`config.mk`:
```
export PLATFORM = ihp-sg13g2
export DESIGN_NAME = button_conditioner
export DESIGN_NICKNAME = d
export VERILOG_FILES = /design/src/rtl/btn_pkg.sv /design/src/rtl/debounce_channel.sv /design/src/rtl/button_conditioner.sv
export SDC_FILE = /design/constraint.sdc
export NUM_CORES = 1
export LEC_CHECK = 0
export BUFFER_PORTS_ARGS = -buffer_cell sg13g2_buf_2
export CAP_MARGIN = 10
export CORE_MARGIN = 22
export CORE_UTILIZATION = 67
export CTS_CLUSTER_DIAMETER = 100
export DETAILED_ROUTE_END_ITERATION = 6
export PLACE_DENSITY = 0.95
export SLEW_MARGIN = 20
export SYNTH_ARGS = -nofsm -noshare
export SYNTH_HDL_FRONTEND = slang
export SYNTH_SLANG_ARGS = --single-unit
```
`constraint.sdc`:
```
create_clock -name clk -period 5.7 [get_ports clk]
set_input_delay 0.285 -clock clk [delete_from_list [all_inputs] [get_ports clk]]
set_output_delay 0.285 -clock clk [all_outputs]
set_load 0.02 [all_outputs]
```
`src/rtl/btn_pkg.sv`:
```
// Shared types and helpers for the push-button conditioner: channel FSM states,
// Basys3 button index constants and the counter-width helper.
package btn_pkg;

  typedef enum logic [1:0] {
    BTN_LOW,
    BTN_WAIT_HIGH,
    BTN_HIGH,
    BTN_WAIT_LOW
  } btn_state_t;

  localparam int BTN_C = 0;
  localparam int BTN_L = 1;
  localparam int BTN_U = 2;
  localparam int BTN_D = 3;
  localparam int BTN_R = 4;

  function automatic int max3(input int a, input int b, input int c);
    int m;
    m = (a > b) ? a : b;
    return (m > c) ? m : c;
  endfunction

  // One counter width serves both the debounce and the hold counters.
  function automatic int cnt_width(input int d, input int rd, input int rp);
    return $clog2(max3(d, rd, rp));
  endfunction

endpackage

```
`src/rtl/debounce_channel.sv`:
```
// One button channel: two-flop synchronizer, debounce FSM and registered edge pulses.
// Optional auto-repeat while held is enabled by defining BUTTON_AUTOREPEAT_EN.
module debounce_channel
  import btn_pkg::*;
#(
  parameter int DEBOUNCE_CYCLES = 500000,
  parameter int REPEAT_DELAY    = 50000000,
  parameter int REPEAT_PERIOD   = 10000000
) (
  input  logic clk,
  input  logic rst,
  input  logic raw,
  output logic level,
  output logic press,
  output logic release_pulse
);

  localparam int CW = cnt_width(DEBOUNCE_CYCLES, REPEAT_DELAY, REPEAT_PERIOD);
  localparam logic [CW-1:0] CNT_LAST = CW'(DEBOUNCE_CYCLES - 1);

  logic            sync1;
  logic            s;
  btn_state_t      state;
  logic [CW-1:0]   cnt;

`ifdef BUTTON_AUTOREPEAT_EN
  localparam logic [CW-1:0] DELAY_LAST  = CW'(REPEAT_DELAY - 1);
  localparam logic [CW-1:0] PERIOD_LAST = CW'(REPEAT_PERIOD - 1);

  logic [CW-1:0] hold;
  logic          repeating;
  logic [CW-1:0] hold_last;

  assign hold_last = repeating ? PERIOD_LAST : DELAY_LAST;
`endif

  always_ff @(posedge clk or posedge rst) begin
    if (rst) begin
      sync1         <= 1'b0;
      s             <= 1'b0;
      state         <= BTN_LOW;
      cnt           <= '0;
      level         <= 1'b0;
      press         <= 1'b0;
      release_pulse <= 1'b0;
`ifdef BUTTON_AUTOREPEAT_EN
      hold          <= '0;
      repeating     <= 1'b0;
`endif
    end else begin
      sync1         <= raw;
      s             <= sync1;
      press         <= 1'b0;
      release_pulse <= 1'b0;
      case (state)
        BTN_LOW: begin
          if (s) begin
            state <= BTN_WAIT_HIGH;
            cnt   <= '0;
          end
        end
        BTN_WAIT_HIGH: begin
          if (!s) begin
            state <= BTN_LOW;
            cnt   <= '0;
          end else if (cnt == CNT_LAST) begin
            state <= BTN_HIGH;
            level <= 1'b1;
            press <= 1'b1;
            cnt   <= '0;
          end else begin
            cnt <= cnt + 1'b1;
          end
        end
        BTN_HIGH: begin
          if (!s) begin
            state <= BTN_WAIT_LOW;
            cnt   <= '0;
`ifdef BUTTON_AUTOREPEAT_EN
            hold      <= '0;
            repeating <= 1'b0;
          end else if (hold == hold_last) begin
            // First repeat after the long delay, later ones at the shorter period.
            press     <= 1'b1;
            hold      <= '0;
            repeating <= 1'b1;
          end else begin
            hold <= hold + 1'b1;
`endif
          end
        end
        BTN_WAIT_LOW: begin
          if (s) begin
            state <= BTN_HIGH;
            cnt   <= '0;
          end else if (cnt == CNT_LAST) begin
            state         <= BTN_LOW;
            level         <= 1'b0;
            release_pulse <= 1'b1;
            cnt           <= '0;
          end else begin
            cnt <= cnt + 1'b1;
          end
        end
        default: begin
          state <= BTN_LOW;
          cnt   <= '0;
        end
      endcase
    end
  end

endmodule

```
`src/rtl/button_conditioner.sv`:
```
// Basys3 push-button front end: one independent debounce channel per button.
// Define BUTTON_AUTOREPEAT_EN to add hold-to-repeat press pulses.
module button_conditioner #(
  parameter int NUM_BTNS        = 5,
  parameter int DEBOUNCE_CYCLES = 500000,
  parameter int REPEAT_DELAY    = 50000000,
  parameter int REPEAT_PERIOD   = 10000000
) (
  input  logic                clk,
  input  logic                rst,
  input  logic [NUM_BTNS-1:0] btn_in,
  output logic [NUM_BTNS-1:0] btn_level,
  output logic [NUM_BTNS-1:0] btn_press,
  output logic [NUM_BTNS-1:0] btn_release
);

  for (genvar i = 0; i < NUM_BTNS; i++) begin : g_chan
    debounce_channel #(
      .DEBOUNCE_CYCLES(DEBOUNCE_CYCLES),
      .REPEAT_DELAY   (REPEAT_DELAY),
      .REPEAT_PERIOD  (REPEAT_PERIOD)
    ) u_chan (
      .clk          (clk),
      .rst          (rst),
      .raw          (btn_in[i]),
      .level        (btn_level[i]),
      .press        (btn_press[i]),
      .release_pulse(btn_release[i])
    );
  end

endmodule

```
==> impl_metrics.env, run 1 <==
export IMPL_cts_tree="built"
export IMPL_hold_viol_final=0
export IMPL_nWellTaps=0
export IMPL_r2r_path_end="g_chan[2].u_chan.cnt[25]"
export IMPL_detail_route_wl_per_cell_um=26.5
export IMPL_antenna_found_initial=0
export IMPL_syn2layout_area_growth_pct=7.04
export IMPL_fp_coreArea_um2=24400
export IMPL_final_net_count=1074
export IMPL_cts_root_buf="sg13g2_buf_8"
export IMPL_rsz0062_at_grt="no"
export IMPL_criticalPathCategory="flip-flop to flip-flop"
export IMPL_grtUsageTotal=0.0910
export IMPL_pwr_dens_nw_per_um2=161
export IMPL_final_layout_size_suffix_gt1_frac=0.0776
export IMPL_grt_max_degree=17
export IMPL_syn_inst=1046
export IMPL_die_x_um=202
export IMPL_number_of_global_route_vias_before_repair=7362
export IMPL_path_max_fanout=8
export IMPL_num_antenna_cells=0
export IMPL_r2r_setup_slack_ns=3.98
export IMPL_clk_path_buf_depth=3
export IMPL_synth_seq_cells=165
export IMPL_arrival_ns=1.96
export IMPL_critical_path_cell_chain="and4_1 -> nand4_1 -> nor4_2 -> nand4_1 -> mux2_1"
export IMPL_source_to_sink_clock_delay_at_the_later_pin_of_the_worst_skew_pair_ns=0.39
export IMPL_postSynthAreaPerCell_um2=16.0
export IMPL_predominant_post_synthesis_flop_cell="sg13g2_dfrbpq_1"
export IMPL_drtAntennaViolNets=0
export IMPL_hold_class="primary input to asynchronous set/reset pin"
export IMPL_drt_pass1_iterations=5
export IMPL_viasPerCell=7.31
export IMPL_rows=41
export IMPL_count_of_input_and_output_buffers=21
export IMPL_dp_cells=1011
export IMPL_numClockSinks=165
export IMPL_place_detailed_hpwl_mm=18.8
export IMPL_finalWeightedCongestion=0.501
export IMPL_finClkSkew_ns=0.0302
export IMPL_end_kind="flip-flop"
export IMPL_drt_initial_drc_count=658
export IMPL_crit_path_top_delay_cell="sg13g2_nand4_1"
export IMPL_synth_warn=1
export IMPL_worst_setup_hold_path_clk_slew_ns=0.03
export IMPL_finalNonFillerCells=1070
export IMPL_static_leakage_power_nw=528
export IMPL_r2r_cells=5
export IMPL_drc=0
export IMPL_path_common_cell="sg13g2_nand4_1"
export IMPL_worstMarginPinSlew_ns=0.382
export IMPL_fin_crit_sh=0.302
export IMPL_maxCapViolations=0
export IMPL_wl_mm=28.3
export IMPL_grt_overflow_total=0
export IMPL_io_pins=22
export IMPL_status="complete, but fails checks"
export IMPL_initial_core_util=0.685
export IMPL_finalMaxSlewViolations=0
export IMPL_mappedNetlistNets=1053
export IMPL_timing_setup_tns_ns=0
export IMPL_cts_htree_levels=5
export IMPL_critPathLaunchType="flip-flop"
export IMPL_fanout_violations=1
export IMPL_die_y_um=202
export IMPL_synthesized_cell_area_um2=16700
export IMPL_clock_buffer_count_from_cts=49
export IMPL_r2r_start="g_chan[2].u_chan.cnt[0]"
export IMPL_period_needed_ns=1.72
export IMPL_worst_path_required_time_ns=5.94
export IMPL_netlist_cell_type_count=35
export IMPL_violations="fanout limit"
export IMPL_critical_path_max_stage_delay_ns=0.38
export IMPL_max_clock_freq_ghz=0.580
export IMPL_ir_drop_mv=2.70
export IMPL_cts_resized=0
export IMPL_seq_area_frac_synth=0.484
export IMPL_finalSetupViolCount=0
export IMPL_max_slew_headroom=0.848
export IMPL_routed_via_count=7823
export IMPL_global_route_wire_length_before_repair_mm=45.7
export IMPL_die_area_um2=40800
-- where the power goes --
part           internal (mW)  switching, mW  total, mW
clock                  0.835          0.384       1.22
sequential              1.58        0.00939       1.59
combinational         0.0188         0.0498     0.0687
total                   2.43          0.444       2.87
-- kinds of logic (layout without fill, tap and decap cells) --
logic type	after synthesis	in the layout	share of synthesized area
xor+xnor	64	64	0.0556
compound gates	135	135	0.0790
flops	165	165	0.484
mux	11	11	0.0119
simple gates	506	506	0.289
buf+inv	165	189	0.0801
-- layout make-up --
class | count | area (um^2)
fillers | 1002 | 6520
clock buffers | 49 | 1500
repair buffers | 90 | 737
multi-input cells | 716 | 7280
inverters | 45 | 245
clock inverters | 5 | 27.2
flip-flops and latches | 165 | 8080
-- synth_stat cells (11+ instances only) --
master           count  area share
sg13g2_mux2_1       11       0.012
sg13g2_xnor2_1      27       0.023
sg13g2_xor2_1       37       0.032
sg13g2_a22oi_1      14      0.0091
sg13g2_dfrbpq_1    165        0.48
sg13g2_nand4_1      71       0.046
sg13g2_buf_2        32       0.017
sg13g2_o21ai_1      68       0.037
sg13g2_nor2b_1      15      0.0081
sg13g2_nand3_1      85       0.046
sg13g2_a21o_1       18       0.014
sg13g2_nand2_1      84       0.036
sg13g2_nor4_1       29       0.019
sg13g2_or4_1        12       0.010
sg13g2_inv_1        45       0.015
sg13g2_and2_1       18      0.0098
sg13g2_nor2_1       91       0.040
sg13g2_nor3_1       37       0.020
sg13g2_a21oi_1      34       0.018
sg13g2_and4_1       20       0.017
sg13g2_buf_1        76       0.033
-- per-layer routing --
layer	global-route usage	wire length, um
Metal3	0.128	11400
Metal2	0.248	14900
Metal5	0	22
Metal4	0.00172	1920
-- through the flow --
stage          cell area (um^2)  setup slack (ns)  total power, mW  hold WS [ns]  utilization
2_1_floorplan             16700              2.40             1.66         0.184            -
6_report                  17900              3.98             2.87         0.123        0.733
3_5_place_dp              16300              4.01             1.66         0.184        0.667
3_3_place_gp              16300              4.06             1.66         0.184        0.667
5_1_grt                   17900              3.87             2.94        0.0468        0.733
4_1_cts                   17900              4.03             2.88        0.0966        0.733
-- how the worst max path moves through the flow --
stage	depth (start not counted)	slack, ns	start	to
2_1_floorplan	1	2.40	rst	g_chan[0].u_chan.cnt[0]
3_3_place_gp	7	4.06	rst	g_chan[4].u_chan.cnt[3]
3_5_place_dp	7	4.01	rst	g_chan[0].u_chan.cnt[21]
4_1_cts	5	4.03	g_chan[2].u_chan.cnt[0]	g_chan[2].u_chan.cnt[25]
5_1_grt	5	3.87	g_chan[2].u_chan.cnt[1]	g_chan[2].u_chan.cnt[25]
6_report	5	3.98	g_chan[2].u_chan.cnt[0]	g_chan[2].u_chan.cnt[25]
-- state kept, by name, summed over array words and instances, names as in the netlist --
signal,count
g_chan.u_chan.cnt,130
g_chan.u_chan.state,10
g_chan.u_chan.level,5
g_chan.u_chan.press,5
g_chan.u_chan.release_pulse,5
g_chan.u_chan.s,5
g_chan.u_chan.sync1,5
-- worst max-delay path: cells and delay by family (launching register included) --
| family | cells | cell delay, ns |
|---|---|---|
| flops | 1 | 0.25 |
| simple gates | 4 | 1.18 |
| mux | 1 | 0.17 |
-- cell usage in the layout (no fill, tap or decap), types with 11 or more instances in the layout --
cell	netlist	layout
sg13g2_a22oi_1	14	14
sg13g2_nor2_1	91	91
sg13g2_nor3_1	37	37
sg13g2_xor2_1	37	37
sg13g2_buf_2	32	21
sg13g2_xnor2_1	27	27
sg13g2_buf_1	76	64
sg13g2_mux2_1	11	11
sg13g2_a21o_1	18	18
sg13g2_inv_1	45	50
sg13g2_nor4_1	29	29
sg13g2_buf_16	1	16
sg13g2_o21ai_1	68	68
sg13g2_and4_1	20	20
sg13g2_nand4_1	71	71
sg13g2_nand2_1	84	84
sg13g2_and2_1	18	18
sg13g2_or4_1	12	12
sg13g2_buf_8	5	33
sg13g2_nand3_1	85	85
sg13g2_nor2b_1	15	15
sg13g2_a21oi_1	34	34
sg13g2_dfrbpq_1	165	165
-- timing repair --
action | CTS | global route
setup buffers | 0 | 0
hold buffers | 5 | 0
endpoints found under the hold margin | 5 | 0
Note: power is estimated with default switching activity, not from simulation.
==> inputs of run 2 (changes only) <==
Settings changed: CORE_UTILIZATION 67 to 62, PLACE_DENSITY 0.95 to 0.9.
Clock period 5.7 ns to 1.7 ns, I/O delays scaled along.
==> run 2 against run 1 <==
The flow still finishes with violations (fanout limit). Critical path depth is the same. Sequential power grew to 3.3 times the previous value. Hold slack gained 0.055 ns. Die area grew 6.3%. Setup slack lost 3.8 ns. Non-clock buffer count grew 11. Utilization shrank 5.6 points. Sequential share of layout area shrank 0.29 points. Routed wire length shrank 5.4%. Final cell count grew 1.0%. Design area grew 0.65%.
==> impl_metrics.env, run 2 (synthesized netlist as in run 1, its figures left out) <==
export IMPL_critical_path_cell_chain="or4_1 -> nor4_1 -> nand3_1 -> nand2_1 -> a21oi_1"
export IMPL_fanout_violations=1
export IMPL_drtAntennaViolNets=0
export IMPL_final_layout_size_suffix_gt1_frac=0.0860
export IMPL_critPathTopFamily="simple AND/OR/NAND/NOR gates"
export IMPL_fp_coreArea_um2=26600
export IMPL_cts_post_setup_buffers_inserted=0
export IMPL_area_of_the_multi_input_gates_um2=7280
export IMPL_wl_mm=26.8
export IMPL_numClockSinks=165
export IMPL_pwr_dens_nw_per_um2=535
export IMPL_cts_root_buf="sg13g2_buf_8"
export IMPL_criticalPathCategory="flip-flop to flip-flop"
export IMPL_finalMaxSlewViolations=0
export IMPL_detail_route_wl_per_cell_um=24.8
export IMPL_ctsHoldBuffers=6
export IMPL_seqCellArea_um2=8080
export IMPL_cp_buffers_inverters=0
export IMPL_largest_register_ff_count=130
export IMPL_worstMarginPinSlew_ns=0.391
export IMPL_violations="fanout limit"
export IMPL_die_area_um2=43300
export IMPL_dp_cells=1021
export IMPL_reg_largest_list="g_chan.u_chan.cnt (130), g_chan.u_chan.state (10)"
export IMPL_final_cell_mix="sg13g2_dfrbpq_1 (165), sg13g2_nor2_1 (91), sg13g2_nand3_1 (85), sg13g2_nand2_1 (84), sg13g2_nand4_1 (71)"
export IMPL_drt_pass1_iterations=5
export IMPL_global_route_wire_length_before_repair_mm=44.3
export IMPL_source_to_sink_clock_delay_at_the_later_pin_of_the_worst_skew_pair_ns=0.37
export IMPL_worst_setup_hold_path_clk_slew_ns=0.03
export IMPL_finalNonFillerCells=1081
export IMPL_drc=0
export IMPL_antenna_found_initial=0
export IMPL_clk_path_buf_depth=3
export IMPL_fin_crit_sh=0.898
export IMPL_io_pins=22
export IMPL_top_register="g_chan.u_chan.cnt"
export IMPL_finClkSkew_ns=0.00654
export IMPL_n_fill_cell=1175
export IMPL_hold_class="primary input to flip-flop"
export IMPL_cts_tree="built"
export IMPL_cts_resized=0
export IMPL_critPathLaunchType="flip-flop"
export IMPL_path_max_fanout=7
export IMPL_place_detailed_hpwl_mm=18.5
export IMPL_worst_path_required_time_ns=1.93
export IMPL_number_of_global_route_vias_before_repair=7326
export IMPL_grt_max_degree=17
export IMPL_die_x_um=208
export IMPL_timing_setup_tns_ns=0
export IMPL_crit_path_top_delay_cell="sg13g2_nand3_1"
export IMPL_finalWeightedCongestion=0.494
export IMPL_maxCapViolations=0
export IMPL_cts_htree_levels=5
export IMPL_arrival_ns=1.76
export IMPL_period_needed_ns=1.53
export IMPL_syn2layout_area_growth_pct=7.73
export IMPL_clock_buffer_count_from_cts=49
export IMPL_viasPerCell=7.07
export IMPL_rsz0062_at_grt="no"
export IMPL_final_net_count=1085
export IMPL_nWellTaps=0
export IMPL_routed_via_count=7648
export IMPL_static_leakage_power_nw=659
export IMPL_drt_initial_drc_count=577
export IMPL_max_clock_freq_ghz=0.655
export IMPL_hold_viol_final=0
export IMPL_num_antenna_cells=0
export IMPL_worst_slack_ns=0.173
export IMPL_grtUsageTotal=0.0840
export IMPL_max_slew_headroom=0.844
export IMPL_end_kind="flip-flop"
export IMPL_count_of_input_and_output_buffers=21
export IMPL_rows=43
export IMPL_die_y_um=208
export IMPL_initial_core_util=0.628
export IMPL_layout_cells_most_common="sg13g2_dfrbpq_1"
export IMPL_ir_drop_mv=8.42
export IMPL_critical_path_max_stage_delay_ns=0.37
export IMPL_status="complete, but fails checks"
export IMPL_pre_cts_ws_ns=0.255
export IMPL_grt_overflow_total=0
export IMPL_finalSetupViolCount=0
[run 2: through the flow]
step / hold WS [ns] / total power, mW / utilization / area, um^2
6_report: 0.179 / 9.63 / 0.676 / 18000
5_1_grt: 0.152 / 9.86 / 0.676 / 18000
2_1_floorplan: 0.117 / 5.53 / - / 16700
3_5_place_dp: 0.176 / 5.58 / 0.615 / 16400
3_3_place_gp: 0.176 / 5.57 / 0.615 / 16400
4_1_cts: 0.151 / 9.65 / 0.676 / 18000
[run 2: final cells by class]
cell class / instances / share of cell area
Clock buffer: 49 / 0.0836
Clock inverter: 5 / 0.00151
Inverter: 45 / 0.0139
Multi-Input combinational cell: 716 / 0.405
Sequential cell: 165 / 0.449
Timing Repair Buffer: 101 / 0.0471
[run 2: final timing paths]
kind,startpoint,endpoint,slack [ns],cells after the start
worst max-delay path,g_chan[2].u_chan.cnt[7],g_chan[2].u_chan.cnt[5],0.17,5
worst max register to register,g_chan[2].u_chan.cnt[7],g_chan[2].u_chan.cnt[5],0.17,5
worst min register to register,g_chan[0].u_chan.sync1,g_chan[0].u_chan.s,0.19,0
min in group asynchronous,rst,g_chan[3].u_chan.cnt[20],0.31,3
max in group asynchronous,rst,g_chan[2].u_chan.cnt[2],0.82,6
worst min-delay path,btn_in[0],g_chan[0].u_chan.sync1,0.18,2
[run 2: power by group]
| part | total [mW] | switching (mW) | internal, mW |
|---|---|---|---|
| Clock | 4.08 | 1.28 | 2.80 |
| Combinational | 0.234 | 0.165 | 0.0693 |
| Sequential | 5.32 | 0.0292 | 5.29 |
[run 2: routing by layer]
layer / track usage / wire [um] / vias up / share of wire
Metal1: - / - / 3834 / -
Metal2: 0.222 / 14500 / 3558 / 0.54
Metal3: 0.124 / 11100 / 246 / 0.41
Metal4: 0.000934 / 1180 / 10 / 0.044
Metal5: 0 / 73 / - / 0.0027
